### src/rtl/spi_master_if.sv
// Host-side bus of spi_master: SPI pins, transaction request fields and the
// byte-buffer port, bundled with a master view (the controller) and a slave view.
interface spi_master_if #(
  parameter int COMMAND_SIZE = 6,
  parameter int AW           = 6
);
  logic                         sclk;
  logic                         cs_n;
  logic                         mosi;
  logic                         miso;
  logic [COMMAND_SIZE-1:0][7:0] cmd;
  logic                         op;
  logic [AW-1:0]                size;
  logic                         start;
  logic [AW-1:0]                address;
  logic [7:0]                   data_in;
  logic [7:0]                   data_out;
  logic                         wr;
  logic                         busy;
  logic                         done;

  modport master (
    output sclk, cs_n, mosi, address, data_out, wr, busy, done,
    input  miso, cmd, op, size, start, data_in
  );

  modport slave (
    input  sclk, cs_n, mosi, address, data_out, wr, busy, done,
    output miso, cmd, op, size, start, data_in
  );
endinterface

### src/rtl/spi_master.sv
// SPI mode-0 master: sends COMMAND_SIZE command bytes, one 0xFF gap byte, then
// writes size+1 buffer bytes to the responder or reads size+1 bytes into the buffer.
module spi_master #(
  parameter int COMMAND_SIZE         = 6,
  parameter int MEMORY_SIZE_IN_BYTES = 64,
  parameter int CLK_DIV              = 4
) (
  input  logic          clk,
  input  logic          rst_n,
  spi_master_if.master  bus
);
  localparam int AW  = $clog2(MEMORY_SIZE_IN_BYTES);
  localparam int DW  = $clog2(CLK_DIV);
  localparam int CIW = $clog2(COMMAND_SIZE + 1);
  localparam int CMW = 8 * COMMAND_SIZE;
  localparam logic [DW-1:0]  DIV_LAST = DW'(CLK_DIV - 1);
  localparam logic [CIW-1:0] CMD_LAST = CIW'(COMMAND_SIZE - 1);

  typedef enum logic [2:0] {IDLE, COMMAND, GAP, WRITE, READ} state_t;

  state_t         state_q, state_d;
  logic [DW-1:0]  div_q, div_d;
  logic [2:0]     bit_q, bit_d;
  logic [AW-1:0]  byte_q, byte_d;
  logic [CIW-1:0] cidx_q, cidx_d;
  logic [CMW-1:0] cmd_sr_q, cmd_sr_d;
  logic [6:0]     tx_q, tx_d;
  logic [6:0]     rx_q, rx_d;
  logic           op_q, op_d;
  logic [AW-1:0]  size_q, size_d;
  logic           adv_q, adv_d;
  logic           sclk_q, sclk_d;
  logic           cs_n_q, cs_n_d;
  logic           mosi_q, mosi_d;
  logic [AW-1:0]  address_q, address_d;
  logic [7:0]     data_out_q, data_out_d;
  logic           wr_q, wr_d;
  logic           busy_q, busy_d;
  logic           done_q, done_d;

  logic tick, rise, fall, boundary;

  always_ff @(posedge clk or negedge rst_n) begin
    if (!rst_n) begin
      state_q    <= IDLE;
      div_q      <= '0;
      bit_q      <= '0;
      byte_q     <= '0;
      cidx_q     <= '0;
      cmd_sr_q   <= '0;
      tx_q       <= '0;
      rx_q       <= '0;
      op_q       <= 1'b0;
      size_q     <= '0;
      adv_q      <= 1'b0;
      sclk_q     <= 1'b0;
      cs_n_q     <= 1'b1;
      mosi_q     <= 1'b1;
      address_q  <= '0;
      data_out_q <= '0;
      wr_q       <= 1'b0;
      busy_q     <= 1'b0;
      done_q     <= 1'b0;
    end else begin
      state_q    <= state_d;
      div_q      <= div_d;
      bit_q      <= bit_d;
      byte_q     <= byte_d;
      cidx_q     <= cidx_d;
      cmd_sr_q   <= cmd_sr_d;
      tx_q       <= tx_d;
      rx_q       <= rx_d;
      op_q       <= op_d;
      size_q     <= size_d;
      adv_q      <= adv_d;
      sclk_q     <= sclk_d;
      cs_n_q     <= cs_n_d;
      mosi_q     <= mosi_d;
      address_q  <= address_d;
      data_out_q <= data_out_d;
      wr_q       <= wr_d;
      busy_q     <= busy_d;
      done_q     <= done_d;
    end
  end

  always_comb begin
    state_d    = state_q;
    div_d      = div_q;
    bit_d      = bit_q;
    byte_d     = byte_q;
    cidx_d     = cidx_q;
    cmd_sr_d   = cmd_sr_q;
    tx_d       = tx_q;
    rx_d       = rx_q;
    op_d       = op_q;
    size_d     = size_q;
    adv_d      = 1'b0;
    sclk_d     = sclk_q;
    cs_n_d     = cs_n_q;
    mosi_d     = mosi_q;
    address_d  = address_q;
    data_out_d = data_out_q;
    wr_d       = 1'b0;
    busy_d     = busy_q;
    done_d     = 1'b0;

    tick     = (div_q == DIV_LAST);
    rise     = tick && !sclk_q;
    fall     = tick && sclk_q;
    // bit_q wraps 0 -> 7 on the bit-0 rise, so a fall seeing 7 ends a byte
    boundary = fall && (bit_q == 3'd7);

    if (state_q == IDLE) begin
      // a start in the same cycle as done is dropped on purpose
      if (bus.start && !done_q) begin
        state_d   = COMMAND;
        cmd_sr_d  = bus.cmd >> 8;
        mosi_d    = bus.cmd[0][7];
        tx_d      = bus.cmd[0][6:0];
        op_d      = bus.op;
        size_d    = bus.size;
        cs_n_d    = 1'b0;
        busy_d    = 1'b1;
        div_d     = '0;
        bit_d     = 3'd7;
        byte_d    = '0;
        cidx_d    = '0;
        rx_d      = '0;
        address_d = '0;
      end
    end else begin
      div_d = tick ? '0 : div_q + 1'b1;
      if (tick) sclk_d = !sclk_q;
      // the buffer address runs one byte ahead of the byte being shifted out
      if (adv_q) address_d = byte_q + 1'b1;

      if (rise) begin
        rx_d  = {rx_q[5:0], bus.miso};
        bit_d = bit_q - 1'b1;
        if (state_q == READ && bit_q == 3'd0) begin
          data_out_d = {rx_q, bus.miso};
          address_d  = byte_q;
          wr_d       = 1'b1;
        end
      end

      if (fall && !boundary) begin
        mosi_d = tx_q[6];
        tx_d   = {tx_q[5:0], 1'b1};
      end

      if (boundary) begin
        unique case (state_q)
          COMMAND: begin
            if (cidx_q == CMD_LAST) begin
              state_d   = GAP;
              mosi_d    = 1'b1;
              tx_d      = '1;
              address_d = '0;
            end else begin
              cidx_d   = cidx_q + 1'b1;
              mosi_d   = cmd_sr_q[7];
              tx_d     = cmd_sr_q[6:0];
              cmd_sr_d = cmd_sr_q >> 8;
            end
          end
          GAP: begin
            byte_d = '0;
            if (op_q) begin
              state_d = WRITE;
              mosi_d  = bus.data_in[7];
              tx_d    = bus.data_in[6:0];
              adv_d   = 1'b1;
            end else begin
              state_d = READ;
              mosi_d  = 1'b1;
              tx_d    = '1;
            end
          end
          default: begin
            if (byte_q == size_q) begin
              state_d = IDLE;
              sclk_d  = 1'b0;
              cs_n_d  = 1'b1;
              busy_d  = 1'b0;
              done_d  = 1'b1;
              mosi_d  = 1'b1;
              tx_d    = '0;
              div_d   = '0;
            end else begin
              byte_d = byte_q + 1'b1;
              if (state_q == WRITE) begin
                mosi_d = bus.data_in[7];
                tx_d   = bus.data_in[6:0];
                adv_d  = 1'b1;
              end else begin
                mosi_d = 1'b1;
                tx_d   = '1;
              end
            end
          end
        endcase
      end
    end
  end

  assign bus.sclk     = sclk_q;
  assign bus.cs_n     = cs_n_q;
  assign bus.mosi     = mosi_q;
  assign bus.address  = address_q;
  assign bus.data_out = data_out_q;
  assign bus.wr       = wr_q;
  assign bus.busy     = busy_q;
  assign bus.done     = done_q;
endmodule

### src/flat_wrapper.sv
// flat-port wrapper written by rule: the top's interface ports become plain ports
module spi_master_flat 
#(
  parameter int COMMAND_SIZE         = 6,
  parameter int MEMORY_SIZE_IN_BYTES = 64,
  parameter int CLK_DIV              = 4
)
  (clk, rst_n, bus_sclk, bus_cs_n, bus_mosi, bus_address, bus_data_out, bus_wr, bus_busy, bus_done, bus_miso, bus_cmd, bus_op, bus_size, bus_start, bus_data_in);
  spi_master_if #(.COMMAND_SIZE(COMMAND_SIZE), .AW((6))) bus_i ();
  input  logic clk;
  input  logic rst_n;
  output wire logic [$bits(bus_i.sclk)-1:0] bus_sclk;
  output wire logic [$bits(bus_i.cs_n)-1:0] bus_cs_n;
  output wire logic [$bits(bus_i.mosi)-1:0] bus_mosi;
  output wire logic [$bits(bus_i.address)-1:0] bus_address;
  output wire logic [$bits(bus_i.data_out)-1:0] bus_data_out;
  output wire logic [$bits(bus_i.wr)-1:0] bus_wr;
  output wire logic [$bits(bus_i.busy)-1:0] bus_busy;
  output wire logic [$bits(bus_i.done)-1:0] bus_done;
  input wire logic [$bits(bus_i.miso)-1:0] bus_miso;
  input wire logic [$bits(bus_i.cmd)-1:0] bus_cmd;
  input wire logic [$bits(bus_i.op)-1:0] bus_op;
  input wire logic [$bits(bus_i.size)-1:0] bus_size;
  input wire logic [$bits(bus_i.start)-1:0] bus_start;
  input wire logic [$bits(bus_i.data_in)-1:0] bus_data_in;
  assign bus_sclk = bus_i.sclk;
  assign bus_cs_n = bus_i.cs_n;
  assign bus_mosi = bus_i.mosi;
  assign bus_address = bus_i.address;
  assign bus_data_out = bus_i.data_out;
  assign bus_wr = bus_i.wr;
  assign bus_busy = bus_i.busy;
  assign bus_done = bus_i.done;
  assign bus_i.miso = bus_miso;
  assign bus_i.cmd = bus_cmd;
  assign bus_i.op = bus_op;
  assign bus_i.size = bus_size;
  assign bus_i.start = bus_start;
  assign bus_i.data_in = bus_data_in;
  spi_master #(.COMMAND_SIZE(COMMAND_SIZE), .MEMORY_SIZE_IN_BYTES(MEMORY_SIZE_IN_BYTES), .CLK_DIV(CLK_DIV)) u_core (.clk(clk), .rst_n(rst_n), .bus(bus_i));
endmodule
### config.mk
export PLATFORM = asap7
export DESIGN_NAME = spi_master_flat
export DESIGN_NICKNAME = d
export VERILOG_FILES = /design/src/rtl/spi_master_if.sv /design/src/rtl/spi_master.sv /design/src/flat_wrapper.sv
export SDC_FILE = /design/constraint.sdc
export NUM_CORES = 1
export LEC_CHECK = 0
export CAP_MARGIN = 20
export CORE_AREA = 0.8 0.8 12.9 13.1
export CORNER = WC
export CTS_CLUSTER_SIZE = 25
export DETAILED_ROUTE_END_ITERATION = 6
export DIE_AREA = 0 0 13.7 13.9
export DONT_BUFFER_PORTS = 1
export PLACE_DENSITY = 0.77
export REMOVE_ABC_BUFFERS = 1
export SYNTH_ARGS = -nofsm -noshare
export SYNTH_HDL_FRONTEND = slang
export SYNTH_SLANG_ARGS = --single-unit
### constraint.sdc
# times in ps, capacitances in fF
create_clock -name clk -period 430 [get_ports clk]
set_input_delay 86 -clock clk [delete_from_list [all_inputs] [get_ports clk]]
set_output_delay 86 -clock clk [all_outputs]
set_load 5 [all_outputs]
==> results of run 1 <==
-- layout make-up --
| type | instances | area, µm² | area share |
|---|---|---|---|
| tie cells | 99 | 4.33 | 0.0461 |
| clock inverters | 2 | 0.190 | 0.00202 |
| multi-input cells | 360 | 38.2 | 0.407 |
| flip-flops and latches | 99 | 37.5 | 0.399 |
| well taps | 90 | 2.62 | 0.0279 |
| inverters | 59 | 2.62 | 0.0279 |
| clock buffers | 14 | 1.65 | 0.0175 |
| repair buffers | 75 | 6.85 | 0.0729 |
-- cells in the mapped netlist (8+ instances only) --
library cell / n / area [µm²]
OA21x2: 23 / 2.35
AO21x1: 48 / 4.20
NAND2x1: 51 / 4.46
BUFx2: 18 / 1.31
DFFASRHQNx1: 99 / 37.5
AND2x2: 17 / 1.49
AOI21x1: 34 / 3.97
AO221x1: 8 / 1.17
NOR2x1: 20 / 1.75
OR3x1: 22 / 1.92
OA211x2: 45 / 5.25
OAI21x1: 11 / 1.28
BUFx3: 10 / 0.875
INVx1: 58 / 2.54
AND3x1: 24 / 2.10
-- kinds of logic after synthesis --
family	count (synthesis)
compound gates	198
xor+xnor	7
buf+inv	98
flops	99
other cells	1
simple gates	155
-- worst register-to-register path, stage by stage, from the launching register on --
cell	delay, ps
DFFASRHQNx1	106
OR4x1	76
OR3x1	65
OA33x2	89
BUFx3	55
AOI21x1	21
-- metrics by stage --
stage	area (µm²)	power (W)	util
after floorplan	82.2	0.000173	-
after global placement	89.1	0.000173	0.609
after detailed placement	89.1	0.000173	0.609
after CTS	92.6	0.000301	0.633
after global routing	94.0	0.000310	0.643
final	94.0	0.000301	0.643
-- report_power, final --
| group | leakage, nW | internal (W) | total (W) | switching (W) |
|---|---|---|---|---|
| logic | 796 | 0.00000483 | 0.0000171 | 0.0000114 |
| clock network | 31.7 | 0.0000566 | 0.000126 | 0.0000695 |
| registers | 250 | 0.000156 | 0.000158 | 0.00000129 |
-- repair_timing --
| action | in CTS | in global routing |
|---|---|---|
| setup buffers | 3 | 6 |
| hold buffers | 11 | 6 |
| pin swaps | 2 | 5 |
| hold endpoints to repair | 109 | 6 |
| setup endpoints to repair | 55 | 67 |
| cloned | 0 | 0 |
-- layer usage --
metal / vias up / track usage
M2: 3239 / 0.221
M3: 430 / 0.214
M6: 0 / 0
M4: 59 / 0.0330
M7: - / 0
M1: 2142 / -
M5: 0 / 0.0394
-- flip-flops by register name, indices dropped and copies added (netlist names), 2 cells and up --
register,cells
u_core.cmd_sr_q,40
u_core.bus.data_out,8
u_core.rx_q,7
u_core.tx_q,7
u_core.bus.address,6
u_core.byte_q,6
u_core.size_q,6
u_core.bit_q,3
u_core.cidx_q,3
u_core.state_q,3
u_core.div_q,2
-- layout by cell type, fill, tap and decap left out, types with 9 or more instances in the layout --
cell	n
AND2x2	17
AND3x1	23
NOR2x1	20
BUFx2	56
BUFx4	9
TIEHIx1	99
OR3x1	22
AO21x1	48
OA211x2	45
OA21x2	23
BUFx6f	9
INVx1	57
DFFASRHQNx1	99
NAND2x1	50
OAI21x1	11
AOI21x1	34
-- how the worst max path moves through the flow --
stage / from / endpoint / slack (ps) / cells past startpoint
2_1_floorplan: u_core.state_q[2] / u_core.cmd_sr_q[0] / -636 / 5
3_3_place_gp: u_core.state_q[1] / u_core.tx_q[5] / -21 / 6
3_5_place_dp: u_core.state_q[1] / u_core.tx_q[5] / -23 / 6
4_1_cts: u_core.bit_q[1] / u_core.cmd_sr_q[5] / -6 / 5
5_1_grt: u_core.bus.sclk / u_core.cmd_sr_q[24] / -19 / 5
6_report: u_core.bit_q[0] / u_core.cmd_sr_q[16] / -12 / 5
==> summary.txt, run 1 <==
Outcome
  – Outcome: finished with violations
  – Failing checks: negative setup slack

Flow run
  – Max-Cap Viols: 0

Yosys
  – Mapped Cells: roughly 560
  – Complex-gate fraction of the synthesized area: 0.275
  – Xor and xnor area share after synthesis: 0.0138
  – Largest family of logic cells by synthesized area: compound AO/OA/AOI/OAI gates
  – Simple-gate share of the synthesized area: 0.174
  – Avg Cell Area, Syn: 0.146 µm²
  – Post-synth top flop: DFFASRHQNx1
  – Synthesis-stage register bit count: 99
  – Library cells used by synthesis: 39
  – Yosys warnings: 1
  – Ys async rst share: 1.00
  – Adder-cell share of the synthesized area: 0
  – Synthesized cell area: 81.6 µm²
  – Sequential fraction of the synthesis area: 0.460

Worst setup path
  – Reg2reg end: u_core.cmd_sr_q[16]
  – Crit. End Element: flop
  – Crit path DAT: 508 ps
  – Crit start category: flop
  – Slack of the worst reg-to-reg path: -12 ps
  – CP required: 496 ps
  – CP max-delay cell: DFFASRHQNx1
  – Crit-path cells: OR4x1, OR3x1, OA33x2, BUFx3, AOI21x1
  – Reg2Reg Depth: 5
  – Crit-path max FO: 7
  – R2r startpoint: u_core.bit_q[0]
  – Worst setup path class: flop to flop
  – CP delay by family, top: simple AND/OR/NAND/NOR gates
  – Max incr delay on CP: 106 ps
  – Crit path buf inv count: 1

GRT
  – First-pass GRT wire length: 2.59 mm
  – Pin count of the biggest net entering global routing: 100
  – GRT overflow: 0
  – Vias in the first global route: ~5400
  – Total track usage: 0.103

Route
  – Routed length on M3: around 800 µm
  – WL final: 1.59 mm
  – DRC: 0
  – Routed Antenna Nets: 0
  – M2 WL: about 530 µm
  – DR pass1 iterations: 4
  – Initial DRC count: 134
  – Routed wire length on M4: ~180 µm
  – WL/cell: 1.99 µm
  – DR top layer: M5
  – Vias per cell: ~7.4
  – DR vias: 5870

Die
  – Rows: 45
  – Die span in y: 13.9 µm
  – Die Wd: 13.7 µm
  – # IOs: 87
  – Core Area: 146 µm²
  – Die ar.: 190 µm²
  – Initial Util: 0.558

STA
  – Final Skew: just under 8 ps
  – Max-slew headroom: 0.252
  – # setup viols final: 42
  – WHS: between 5 and 6 ps
  – F_max: ~2.3 GHz
  – Tcrit/Tclk final: 1.03
  – Fin worst setup slack: -11.7 ps
  – Max Transition Viols Final: 0
  – TNS Setup: -268 ps
  – Unrepaired setup endpoints after global routing: true
  – Final Hold Vio Count: 0
  – Final min period: between 400 and 500 ps
  – Worst slew pin tran: approximately 240 ps

Final layout
  – Share of layout cells above drive strength 1: 0.284
  – Ant. Diodes: 0
  – Final #Nets: 770
  – Layout Cells excl Fill: 798
  – Area delta synth->final: 15.3%
  – Fill cells: 727

Placement
  – GP Congestion: just over 0.6
  – Post-Place Cells: between 700 and 800
  – DP Worst Slack: -23.1 ps
  – Hpwl dp: 1.15 mm
  – PortBufs: 0

CTS
  – H-tree level count: 3
  – CTS Sinks: 99
  – Skew-Pair Late Insertion Delay: 97 ps
  – CTS tree: built
  – Reg clk slew, reported paths: 44 ps
  – Root buf cell: BUFx4
  – CTS Buf Count: 9
  – Clk buf depth: 2

Pwr
  – Leakage power: 1080 nW
  – Peak VDD IR: ~1.7 mV
  – Cell Pwr Density: 3200 nW/µm²

Hold path
  – Hold Path Class: primary input to async pin
Note: power is estimated with default switching activity, not from simulation.
==> run 2, diff against run 1 <==
--- a/config.mk
+++ b/config.mk
@@ -6,11 +6,11 @@
 export NUM_CORES = 1
 export LEC_CHECK = 0
 export CAP_MARGIN = 20
-export CORE_AREA = 0.8 0.8 12.9 13.1
+export CORE_AREA = 0.8 0.8 10.5 15.4
 export CORNER = WC
 export CTS_CLUSTER_SIZE = 25
 export DETAILED_ROUTE_END_ITERATION = 6
-export DIE_AREA = 0 0 13.7 13.9
+export DIE_AREA = 0 0 11.3 16.2
 export DONT_BUFFER_PORTS = 1
 export PLACE_DENSITY = 0.77
 export REMOVE_ABC_BUFFERS = 1
==> constraint.sdc (replaced) <==
# times in ps, capacitances in fF
create_clock -name clk -period 500 [get_ports clk]
set_input_delay 100 -clock clk [delete_from_list [all_inputs] [get_ports clk]]
set_output_delay 100 -clock clk [all_outputs]
set_load 5 [all_outputs]
==> run 2 against run 1 <==
  * The run now ends clean
  * Hold slack better by 2.5 ps
  * Total power is 13% lower
  * Routed wire length is 4.0% lower
  * Setup slack better by 29 ps
  * Clock-buffer cell count stayed put
  * Critical path depth is 1 higher
  * Combinational power is 20% lower
  * Sequential power is 14% lower
  * Fmax is 8.5% lower
  * First-iteration DRC count is 27% higher
  * Sequential share of layout area is 1.7 points higher
==> summary.txt, run 2 (synthesis gave the netlist of run 1 again) <==
Outcome
  – Outcome: completed

Pwr
  – Cell Pwr Density: 2900 nW/µm² (-9.6%)
  – Leakage power: 961 nW (-11%)
  – Power Total: 0.000261 W (-13%)
  – Peak VDD IR: 1.29 mV (-23%)

Placement
  – Hpwl dp: 1.14 mm (-0.97%)
  – PortBufs: 0 (unchanged)
  – Post-Place Cells: 753 (-0.40%)
  – Placed Area: 87.7 µm² (-1.6%)
  – GP Congestion: 0.581 (-4.3%)

CTS
  – Skew-Pair Late Insertion Delay: 98 ps (about the same)
  – Root buf cell: BUFx4
  – Cts hold-fix bufs: 6 (-5)
  – CTS tree: built
  – Clk buf depth: 2 (unchanged)
  – CTS Sinks: 99 (unchanged)
  – Reg clk slew, reported paths: 42 ps (-2 ps)
  – Postcts setup bufs: 0 (-3)
  – CTS Buf Count: 9 (unchanged)
  – H-tree level count: 3 (unchanged)

GRT
  – Total track usage: 0.103 (-0.000741)
  – Gr busiest metal: M3
  – Global-route M4 utilization: 0.0317 (-0.00130)
  – Pin count of the biggest net entering global routing: 100 (unchanged)
  – First-pass GRT wire length: 2.44 mm (-5.6%)
  – GRT overflow: 0 (unchanged)
  – M3 Use GR: 0.223 (+0.00844)
  – Vias in the first global route: 5224 (-3.4%)
  – M2 Use GR: 0.215 (-0.00554)

Route
  – DR vias: 5642 (-3.9%)
  – WL/cell: 1.97 µm (-1.4%)
  – WL final: 1.53 mm (-4.0%)
  – M2 WL: 507 µm (-4.3%)
  – Initial DRC count: 170 (+27%)
  – Routed Antenna Nets: 0 (unchanged)
  – DRC: 0 (unchanged)
  – DR pass1 iterations: 4 (unchanged)
  – Routed length on M3: 823 µm (+0.86%)
  – Vias per cell: 7.26 (-1.3%)
  – Routed wire length on M4: 135 µm (-23%)

Final layout
  – Max reg flops: 40 (unchanged)
  – Finished Cell Area: 90.3 µm² (-4.0%)
  – Most frequent cells in the layout: DFFASRHQNx1 (99), TIEHIx1 (99), INVx1 (58)
  – Most flops, register: u_core.cmd_sr_q
  – Final #Nets: 731 (-5.1%)
  – Share of layout cells above drive strength 1: 0.235 (-0.0492)
  – Layout Cells excl Fill: 777 (-2.6%)
  – Area delta synth->final: 10.7%
  – Core Util, Final: 0.641 (-0.00205)
  – Ant. Diodes: 0 (unchanged)

Die
  – Die span in y: 16.2 µm (+17%)
  – Die Wd: 11.3 µm (-18%)
  – # IOs: 87 (unchanged)
  – Die ar.: 183 µm² (-3.9%)
  – Core Area: 141 µm² (-3.7%)
  – Initial Util: 0.579 (+0.0213)
  – Rows: 54 (+20%)

STA
  – F_max: 2.07 GHz (-8.5%)
  – Max Transition Viols Final: 0 (unchanged)
  – Unrepaired setup endpoints after global routing: false
  – Tcrit/Tclk final: 0.965 (-0.0619)
  – # setup viols final: 0 (-100%)
  – Final Hold Vio Count: 0 (unchanged)
  – WHS: 7.96 ps (+2.52 ps)
  – Max-slew headroom: 0.349 (+0.0972)
  – Worst slew pin tran: 208 ps (-31.1 ps)
  – Final Skew: 8.23 ps (+0.400 ps)
  – Final min period: 483 ps (+41.0 ps)

Worst setup path
  – CP max-delay cell: DFFASRHQNx1
  – Crit start category: flop
  – CP required: 566 ps (+70 ps)
  – Max incr delay on CP: 119 ps (+13 ps)
  – Crit-path max FO: 40 (+33)
  – Crit. End Element: flop
  – Crit path buf inv count: 1 (unchanged)
  – Crit path DAT: 549 ps (+41 ps)
  – Worst setup path class: flop to flop
  – Crit-path cells: AND3x1, NOR3x1, AO33x2, BUFx5, OA211x2, AOI21x1
  – CP delay by family, top: compound AO/OA/AOI/OAI gates

Flow run
  – Max-Cap Viols: 0 (unchanged)

Hold path
  – Hold Path Class: primary input to flop
run 2: cell count changes in the layout (fill, tap and decap cells not counted), sizes merged:
cell	before	now
BUF	89	50
run 2: path summary, 6_finish.rpt:
path	end	cells after the start	startpoint	slack, ps
setup / recovery	u_core.cmd_sr_q[6]	6	u_core.state_q[1]	17
hold / removal	u_core.rx_q[0]	1	bus_miso	8
setup reg to reg	u_core.cmd_sr_q[6]	6	u_core.state_q[1]	17
hold reg to reg	u_core.cmd_sr_q[15]	1	u_core.cmd_sr_q[15]	82
max in group asynchronous	u_core.bus.cs_n	1	rst_n	361
min in group asynchronous	u_core.bus.data_out[6]	1	rst_n	23
run 2: metal layers:
| metal | share of wire | up-vias |
|---|---|---|
| M7 | 0 | - |
| M6 | 0 | 0 |
| M5 | 0.040 | 0 |
| M4 | 0.088 | 50 |
| M3 | 0.54 | 333 |
| M2 | 0.33 | 3194 |
| M1 | - | 2065 |
run 2: power breakdown:
group / total, W / internal, W / switching [W]
registers: 0.000136 / 0.000134 / 0.00000113
logic: 0.0000137 / 0.00000344 / 0.00000956
clock network: 0.000112 / 0.0000522 / 0.0000598
total: 0.000261 / 0.000190 / 0.0000705
run 2: cell type report:
type / count / area (µm²)
Fill cell: 752 / 50.7
Multi-Input combinational cell: 360 / 37.7
Sequential cell: 99 / 37.5
Tie cell: 99 / 4.33
Tap cell: 108 / 3.15
Timing Repair Buffer: 36 / 2.99
Inverter: 59 / 2.61
Clock buffer: 14 / 1.75
Clock inverter: 2 / 0.175
run 2: through the flow:
stage	setup slack [ps]	TNS, ps
2_1_floorplan	-566	-35697
3_3_place_gp	42.2	0
3_5_place_dp	32.5	0
4_1_cts	24.0	0
5_1_grt	7.82	0
6_report	17.3	0
==> run 3, diff against run 2 <==
--- a/config.mk
+++ b/config.mk
@@ -12,7 +12,7 @@
 export DETAILED_ROUTE_END_ITERATION = 6
 export DIE_AREA = 0 0 11.3 16.2
 export DONT_BUFFER_PORTS = 1
-export PLACE_DENSITY = 0.77
+export PLACE_DENSITY = 0.87
 export REMOVE_ABC_BUFFERS = 1
 export SYNTH_ARGS = -nofsm -noshare
 export SYNTH_HDL_FRONTEND = slang
==> run 3 against run 2 <==
  * Clock skew down 0.42 ps
  * Global-route usage down 0.17 points
  * Sequential share of layout area down 0.14 points
  * Clock-buffer cell count down 1
==> summary.txt, run 3 (synthesis gave the netlist of run 1 again) <==
GRT
  – Vias in the first global route: 5153 (-1.4%)
  – GRT overflow: 0 (unchanged)
  – First-pass GRT wire length: 2.43 mm (-0.78%)
  – Pin count of the biggest net entering global routing: 100 (unchanged)
  – Total track usage: 0.101 (-0.00166)

Final layout
  – Most frequent cells in the layout: DFFASRHQNx1 (99), TIEHIx1 (99), INVx1 (58)
  – Fill cells: 665 (-12%)
  – Max reg flops: 40 (unchanged)
  – Area of the multi-input gates: 37.7 µm² (unchanged)
  – Sequential cell area: 37.5 µm² (unchanged)
  – Most flops, register: u_core.cmd_sr_q
  – Core Util, Final: 0.643 (+0.00217)
  – Final #Nets: 731 (unchanged)
  – Finished Cell Area: 90.6 µm² (+0.34%)
  – Area delta synth->final: 11.0%
  – Share of layout cells above drive strength 1: 0.235 (unchanged)
  – Ant. Diodes: 0 (unchanged)

CTS
  – Clk buf depth: 2 (unchanged)
  – CTS tree: built
  – CTS Buf Count: 9 (unchanged)
  – Skew-Pair Late Insertion Delay: 97 ps (about the same)
  – Reg clk slew, reported paths: 45 ps (+3 ps)
  – Root buf cell: BUFx4
  – H-tree level count: 3 (unchanged)
  – CTS Sinks: 99 (unchanged)

Die
  – Rows: 54 (unchanged)
  – Core Area: 141 µm² (unchanged)
  – Die span in y: 16.2 µm (unchanged)
  – Die ar.: 183 µm² (unchanged)
  – Initial Util: 0.579 (unchanged)
  – # IOs: 87 (unchanged)
  – Die Wd: 11.3 µm (unchanged)

Worst setup path
  – Crit start category: flop
  – Crit-path max FO: 23 (-43%)
  – Crit-path cells: BUFx6f, BUFx2, NAND2x1, OR4x1, INVx3, OR3x1, OA211x2, OAI22x1
  – Max incr delay on CP: 122 ps (+3 ps)
  – Slack of the worst reg-to-reg path: 20 ps (+3 ps)
  – Crit path DAT: 544 ps (-5 ps)
  – Crit. End Element: flop
  – Worst setup path class: flop to flop
  – CP required: 564 ps (-2 ps)
  – CP delay by family, top: buffers and inverters
  – Crit path buf inv count: 3 (+2)
  – CP max-delay cell: DFFASRHQNx1

Pwr
  – P_sw: 0.0000717 W (+1.7%)
  – Net Sw Frac: 0.274 (+0.00453)
  – Comb pwr share: 0.053 (about the same)
  – Power Total: 0.000261 W (about the same)
  – Cell Pwr Density: 2890 nW/µm² (-0.31%)
  – Peak VDD IR: 1.41 mV (+8.8%)
  – Flop pwr share: 0.519 (about the same)
  – Leakage power: 966 nW (+0.46%)
  – Clk network pwr share: 0.428 (about the same)
  – Internal power: 0.000189 W (-0.60%)

Route
  – Routed Antenna Nets: 0 (unchanged)
  – WL/cell: 1.94 µm (-1.3%)
  – Initial DRC count: 183 (+7.6%)
  – DR vias: 5670 (+0.50%)
  – Vias per cell: 7.30 (+0.50%)
  – DR pass1 iterations: 4 (unchanged)
  – WL final: 1.51 mm (-1.3%)
  – DRC: 0 (unchanged)

Flow run
  – Max-Cap Viols: 0 (unchanged)

STA
  – Max Transition Viols Final: 0 (unchanged)
  – TNS Setup: 0 ps (unchanged)
  – # setup viols final: 0 (unchanged)
  – Unrepaired setup endpoints after global routing: false
  – Worst slew pin tran: 211 ps (+2.87 ps)
  – Tcrit/Tclk final: 0.960 (-0.00520)
  – Final Hold Vio Count: 0 (unchanged)
  – F_max: 2.08 GHz (+0.54%)
  – Final min period: 480 ps (-2.60 ps)
  – Final Skew: 7.81 ps (-0.419 ps)
  – Max-slew headroom: 0.340 (-0.00896)

Placement
  – PortBufs: 0 (unchanged)
  – Placed Area: 87.5 µm² (-0.18%)
  – Hpwl dp: 1.12 mm (-1.4%)
  – GP Congestion: 0.580 (-0.22%)

Hold path
  – Hold Path Class: primary input to flop

Outcome
  – Outcome: completed
run 3: changes by cell type in the layout (fill, tap and decap cells not counted):
cell / delta
INVx3: -1
BUFx2: -1
BUFx8: +1
INVx5: +1
BUFx10: -1
BUFx6f: +1
CKINVDCx5p33: +1
BUFx3: -1
run 3: what timing repair did:
action / in CTS / in global routing
hold endpoints to repair: 100 / 7
hold buffers: 2 / 7
setup buffers: 0 / 1
setup endpoints to repair: 0 / 26
run 3: final cells by class:
type / instances / area share
Clock buffer: 13 / 0.0182
Clock inverter: 3 / 0.00579
Inverter: 59 / 0.0288
Multi-Input combinational cell: 360 / 0.417
Sequential cell: 99 / 0.414
Tap cell: 108 / 0.0348
Tie cell: 99 / 0.0478
Timing Repair Buffer: 36 / 0.0336
run 3: power by group through the flow:
stage	Combinational, W	Sequential, W	Clock (W)
3_3_place_gp	0.00000890	0.000140	0
2_1_floorplan	0.00000866	0.000140	0
5_1_grt	0.0000149	0.000136	0.000118
3_5_place_dp	0.00000899	0.000140	0
4_1_cts	0.0000128	0.000136	0.000113
6_report	0.0000138	0.000136	0.000112
run 3: routing by layer:
layer  global-route usage  wire (µm)
M7                      0          0
M6                      0          0
M3                  0.214        796
M5                 0.0432         76
M2                  0.207        459
M4                 0.0319        175
run 3: final timing paths:
path / start / endpoint / cells after the start
worst min register to register: u_core.cmd_sr_q[29] / u_core.cmd_sr_q[29] / 1
max in group asynchronous: rst_n / u_core.bus.cs_n / 1
min in group asynchronous: rst_n / u_core.bus.data_out[4] / 1
worst min-delay path: bus_cmd[42] / u_core.cmd_sr_q[34] / 2
worst max register to register: u_core.state_q[0] / u_core.bus.address[0] / 8
worst max-delay path: u_core.state_q[0] / u_core.bus.address[0] / 8
run 3: through the flow:
step,worst slack [ps],std cells,hold WS [ps]
floorplan,-566,617,57.2
global placement,25.9,751,68.9
detailed placement,16.5,751,70.9
CTS,9.37,769,0.0837
global route,8.05,777,10.3
finish,19.9,777,16.5
